<file path="config.mk">
export PLATFORM = asap7
export DESIGN_NAME = grf_multiport
export DESIGN_NICKNAME = d
export VERILOG_FILES = /design/src/rtl/grf_multiport.sv
export SDC_FILE = /design/constraint.sdc
export NUM_CORES = 2
export LEC_CHECK = 0
export BUFFER_PORTS_ARGS = -buffer_cell BUFx4_ASAP7_75t_R
export CAP_MARGIN = 5
export CELL_PAD_IN_SITES_DETAIL_PLACEMENT = 1
export CELL_PAD_IN_SITES_GLOBAL_PLACEMENT = 2
export CORE_AREA = 1 1 47.7 47.9
export CORNER = BC
export DETAILED_ROUTE_END_ITERATION = 6
export DIE_AREA = 0 0 48.7 48.9
export GPL_ROUTABILITY_DRIVEN = 0
export HOLD_SLACK_MARGIN = 6.0
export MAX_ROUTING_LAYER = M5
export PLACE_DENSITY = 0.91
export SLEW_MARGIN = 30
export SYNTH_ARGS = -nofsm -noshare
export SYNTH_HDL_FRONTEND = slang
export SYNTH_SLANG_ARGS = --single-unit
</file>
<file path="constraint.sdc">
# times in ps, capacitances in fF
create_clock -name clk -period 3330 [get_ports clk]
set_input_delay 166.5 -clock clk [delete_from_list [all_inputs] [get_ports clk]]
set_output_delay 166.5 -clock clk [all_outputs]
set_load 5 [all_outputs]
</file>
<file path="src/rtl/grf_multiport.sv">
// ---------------------------------------------------------------------------
// grf_multiport: general-purpose register file with NRD combinational read
// ports, one write port, optional write-to-read forwarding and a per-register
// pending-write scoreboard.
//
// Ports
//   clk       in   rising-edge clock
//   reset     in   asynchronous active-high reset
//   we        in   write enable
//   waddr     in   [ADDR_W-1:0]      write address
//   wdata     in   [DATA_W-1:0]      write data
//   raddr     in   [NRD*ADDR_W-1:0]  read addresses, port k at [k*ADDR_W +: ADDR_W]
//   rdata     out  [NRD*DATA_W-1:0]  read data, port k at [k*DATA_W +: DATA_W]
//   iss_en    in   issue strobe, marks iss_addr pending
//   iss_addr  in   [ADDR_W-1:0]      destination of the issued instruction
//   busy      out  [NRD-1:0]         pending flag per read port
//   busy_cnt  out  [ADDR_W:0]        number of pending registers
// Register 0 is hard-wired to zero; writes and issues to it are dropped.
// ---------------------------------------------------------------------------
module grf_multiport #(
    parameter int                 DATA_W  = 32,
    parameter int                 ADDR_W  = 5,
    parameter int                 NRD     = 2,
    parameter int                 BYPASS  = 1,
    parameter logic [DATA_W-1:0]  GP_INIT = 32'h1800,
    parameter logic [DATA_W-1:0]  SP_INIT = 32'h2ffc
) (
    input  logic                    clk,
    input  logic                    reset,
    input  logic                    we,
    input  logic [ADDR_W-1:0]       waddr,
    input  logic [DATA_W-1:0]       wdata,
    input  logic [NRD*ADDR_W-1:0]   raddr,
    output logic [NRD*DATA_W-1:0]   rdata,
    input  logic                    iss_en,
    input  logic [ADDR_W-1:0]       iss_addr,
    output logic [NRD-1:0]          busy,
    output logic [ADDR_W:0]         busy_cnt
);

    localparam int NREG = 2 ** ADDR_W;

    // Population count of the scoreboard vector.
    function automatic logic [ADDR_W:0] popcount(input logic [NREG-1:0] v);
        logic [ADDR_W:0] cnt;
        cnt = {(ADDR_W+1){1'b0}};
        for (int i = 0; i < NREG; i++) begin
            cnt = cnt + {{ADDR_W{1'b0}}, v[i]};
        end
        return cnt;
    endfunction

    logic [DATA_W-1:0] regs_q [NREG];
    logic [NREG-1:0]   sb_q;
    logic [NREG-1:0]   sb_d;
    logic [ADDR_W:0]   busy_cnt_q;
    logic [ADDR_W:0]   busy_cnt_d;
    logic              wr_act_s;
    logic              iss_act_s;

    assign wr_act_s  = we && (waddr != {ADDR_W{1'b0}});
    assign iss_act_s = iss_en && (iss_addr != {ADDR_W{1'b0}});

    // Scoreboard next state: clear on write first, then set on issue so a
    // newer producer to the same register keeps the bit pending.
    always_comb begin
        sb_d = sb_q;
        if (wr_act_s) begin
            sb_d[waddr] = 1'b0;
        end else begin
            sb_d = sb_d;
        end
        if (iss_act_s) begin
            sb_d[iss_addr] = 1'b1;
        end else begin
            sb_d = sb_d;
        end
        busy_cnt_d = popcount(sb_d);
    end

    // Register storage with reset-time initial values for gp and sp.
    always_ff @(posedge clk or posedge reset) begin
        if (reset) begin
            for (int i = 0; i < NREG; i++) begin
                if (i == 28) begin
                    regs_q[i] <= GP_INIT;
                end else if (i == 29) begin
                    regs_q[i] <= SP_INIT;
                end else begin
                    regs_q[i] <= {DATA_W{1'b0}};
                end
            end
        end else if (wr_act_s) begin
            regs_q[waddr] <= wdata;
        end
    end

    // Scoreboard bits and their population count, updated on the same edge.
    always_ff @(posedge clk or posedge reset) begin
        if (reset) begin
            sb_q       <= {NREG{1'b0}};
            busy_cnt_q <= {(ADDR_W+1){1'b0}};
        end else begin
            sb_q       <= sb_d;
            busy_cnt_q <= busy_cnt_d;
        end
    end

    // Read ports: storage lookup with optional same-cycle forwarding of the
    // write data; busy is suppressed when that forwarding resolves the hazard.
    always_comb begin
        rdata = {(NRD*DATA_W){1'b0}};
        busy  = {NRD{1'b0}};
        for (int k = 0; k < NRD; k++) begin
            if ((BYPASS != 0) && wr_act_s && (waddr == raddr[k*ADDR_W +: ADDR_W])) begin
                rdata[k*DATA_W +: DATA_W] = wdata;
                busy[k]                   = 1'b0;
            end else begin
                rdata[k*DATA_W +: DATA_W] = regs_q[raddr[k*ADDR_W +: ADDR_W]];
                busy[k]                   = sb_q[raddr[k*ADDR_W +: ADDR_W]];
            end
        end
    end

    assign busy_cnt = busy_cnt_q;

endmodule

</file>
==> results.md <==
| Item | This run | Unit |
|---|---|---|
| Leading area contributor after synthesis | DFFASRHQNx1_ASAP7_75t_R | - |
| M4 wire length | 6240 | um |
| CTS root buf | BUFx16f_ASAP7_75t_R | - |
| Max Cap Violations | 0 | - |
| Fraction of registers with async set or reset after synthesis | 100 | % |
| DP Area | 978 | um2 |
| Dominant synthesized flop cell | DFFASRHQNx1_ASAP7_75t_R | - |
| Synth top area share | 41.0 | % |
| Number of hold buffers added after cts | 0 | - |
| Layout Skew | 11.7 | ps |
| DR DRC count | 0 | - |
| Clock transition at the registers of the reported paths | 13 | ps |
| Total length of routed M3 wires | 17000 | um |
| Number of port buffers | 127 | - |
| Final cycle utilization of the critical path | 26.4 | % |
| Die boundary width | 48.7 | um |
| Highest net fanout along the worst path | 44 | - |
| Setup crit end kind | flip-flop | - |
| Mean cell area of the mapped netlist | 0.136 | um2 |
| Power per Cell Area | 1790 | mW/mm2 |
| Tot GR Track Use | 22.1 | % |
| Post-synth design cell area | 952 | um2 |
| Finish-stage setup viols | 0 | - |
| Leakage dissipation | 530 | nW |
| TritonCTS clock tree | done | - |
| Failing checks | max-slew violations | - |
| Setup repair after global routing missed its margin | false | - |
| Diode count | 0 | - |
| Number of placement rows | 173 | - |
| Required time at the endpoint of the critical path | 3392 | ps |
| Detailed-routing iteration count for the pre-antenna-repair pass | 5 | - |
| Nets@finish | 7665 | - |
| Arrival @ worst endpoint | 942 | ps |
| Total number of vias | 79100 | - |
| Utilization after layout | 46.6 | % |
| Most instantiated cells after synthesis | 1118 x NAND2x1_ASAP7_75t_R, 1059 x OA21x2_ASAP7_75t_R, 1029 x DFFASRHQNx1_ASAP7_75t_R | - |
| Critical setup path kind | in2reg | - |
| Clock period minus final worst setup slack | 880 | ps |
| Routed WL | 35000 | um |
| Die outline area | 0.00238 | mm2 |
| Most frequent cell after synthesis | NAND2x1_ASAP7_75t_R | - |
| Floorplan die height | 48.9 | um |
| Delay of the slowest cell on the worst path | 62 | ps |
| Result of the run | finished, violations left | - |
| Element type at the critical path start | input port | - |
| Via density | 9.81 | - |
| Hold_ws | 47.0 | ps |
| Maximum vdd ir drop | 2150 | uV |
| Number of violations reported at the end of detailed-routing iteration 0 | 2306 | - |
| Layout area overhead | 6.69 | % |
| CTS HTree Levels | 2 | - |
| Share of cells above drive strength 1 | 32.0 | % |
| Maximum number of pins on one net before global-route repair | 120 | - |
| Detailed placer's ending HPWL | 19400 | um |
| Number of synthesis warnings | 1 | - |
| Clock Sink Count | 1029 | - |
| Highest Clock Rate | 1140 | MHz |
| Placed insts | 7937 | - |
| DRT antenna net count | 0 | - |
| Slowest cell on the critical path | BUFx3_ASAP7_75t_R | - |
| Effective utilization at floorplan | 43.7 | % |
| Routed length on M2 | 10700 | um |
| Wire length of the first global-routing pass | 47900 | um |
| Flops & latches, synth | 1029 | - |
| Most repeated library cell on the critical path | INVx1_ASAP7_75t_R | - |
| Clock buffer depth | 3 | - |
| Number of different library cells in the post-synthesis netlist | 46 | - |
| Final-report hold violation count | 0 | - |
| HP Class | reg2reg | - |
| Top-level port count | 128 | - |
| Average wire length per cell after detail routing | 4.34 | um |
| Total congestion overflow | 0 | - |
| Slew Limit Fails | 2 | - |
| Setup bufs post-CTS | 0 | - |
| Clock insertion delay at the later pin of the skew report | 86 | ps |
| Core Region | 0.00218 | mm2 |
| Gate count after technology mapping | 6993 | - |
| Final total negative setup slack | 0 | ps |
| TritonCTS buffer count | 57 | - |
| Sequential-to-total area share from yosys stat | 41.0 | % |
| Pin slew with the least headroom to its limit | 320 | ps |
| Number of global-route vias before repair | 66700 | - |
| Number of instances resized during post-cts repair | 0 | - |
| Worst slew margin | -0.144 | % |
| Final instance area | 0.00102 | mm2 |
| Synth top area cells | DFFASRHQNx1_ASAP7_75t_R 41%, OA21x2_ASAP7_75t_R 11%, NAND2x1_ASAP7_75t_R 10% | - |
| Finished Layout Cells | 8061 | - |
[registers in the layout, summed over array words and instances (netlist names)]
name and cells:
busy_cnt 6, sb_q 31, regs_q 992
[worst paths after layout]
| kind | start | end | slack, ps | depth (start not counted) |
|---|---|---|---|---|
| max in group asynchronous | reset | regs_q[375] | 2847 | 8 |
| worst max register to register | sb_q[13] | busy_cnt[4] | 2746 | 22 |
| worst min register to register | sb_q[31] | sb_q[31] | 47 | 1 |
| worst max-delay path | waddr[1] | busy_cnt[4] | 2450 | 28 |
| worst min-delay path | sb_q[31] | sb_q[31] | 47 | 1 |
| min in group asynchronous | reset | regs_q[833] | 114 | 2 |
[report_power, final]
part	leakage [nW]	internal, mW	total, mW	switching, mW
sequential	126	0.569	0.658	0.0886
clock	30.7	0.263	0.444	0.180
combinational	373	0.373	0.720	0.347
[metrics by stage]
step	total power [mW]	setup slack [ps]
floorplan	1.33	506
global placement	1.36	2346
detailed placement	1.37	2361
CTS	1.80	2446
global route	1.86	2437
finish	1.82	2450
[layout by cell type, fill, tap and decap left out, types with 52 or more instances in the layout]
master,netlist,layout
NAND2x1_ASAP7_75t_R,1118,1098
INVx1_ASAP7_75t_R,498,494
AO21x1_ASAP7_75t_R,626,626
AO22x1_ASAP7_75t_R,142,142
OA33x2_ASAP7_75t_R,52,52
AO221x1_ASAP7_75t_R,187,187
BUFx3_ASAP7_75t_R,67,91
OA211x2_ASAP7_75t_R,568,568
AND4x1_ASAP7_75t_R,86,85
DFFASRHQNx1_ASAP7_75t_R,1029,1029
BUFx4_ASAP7_75t_R,2,125
TIEHIx1_ASAP7_75t_R,1,1029
OAI21x1_ASAP7_75t_R,64,64
AOI211x1_ASAP7_75t_R,74,74
OR2x2_ASAP7_75t_R,117,117
BUFx24_ASAP7_75t_R,0,53
AND2x2_ASAP7_75t_R,196,195
OR3x1_ASAP7_75t_R,110,110
OA21x2_ASAP7_75t_R,1059,1059
OR4x1_ASAP7_75t_R,92,92
[layout make-up]
type                            instances  area, um2
Clock buffer                           85       29.1
Clock inverter                         17       1.71
Fill cell                           13700       1160
Inverter                              503       22.3
Multi-Input combinational cell       4701        483
Sequential cell                      1029        390
Tap cell                              433       12.6
Tie cell                             1029       45.0
Timing Repair Buffer                  264       31.9
[logic make-up after synthesis]
group	share of synthesized area, %
buffers and inverters	8.44
AOI/OAI and AO/OA	32.5
xor gates and xnor gates	0.273
DFF	41.0
and+or+nand+nor	17.3
other	0.00459
adders and majority gates	0.514
[layer usage]
| layer | share of wire (%) | vias up | GRT usage, % |
|---|---|---|---|
| M7 | 0 | - | - |
| M4 | 18 | 678 | 6.52 |
| M3 | 49 | 8157 | 35.3 |
| M5 | 2.8 | 0 | 2.64 |
| M6 | 0 | 0 | - |
| M1 | - | 24600 | - |
| M2 | 31 | 45700 | 38.6 |
[worst max-delay path: cells and delay by family]
kind	cells	cell delay [ps]
adders and majority gates	8	263
and+or+nand+nor	6	187
buffers and inverters	13	257
AOI/OAI and AO/OA	1	23
(Power assumes the default switching activity.)
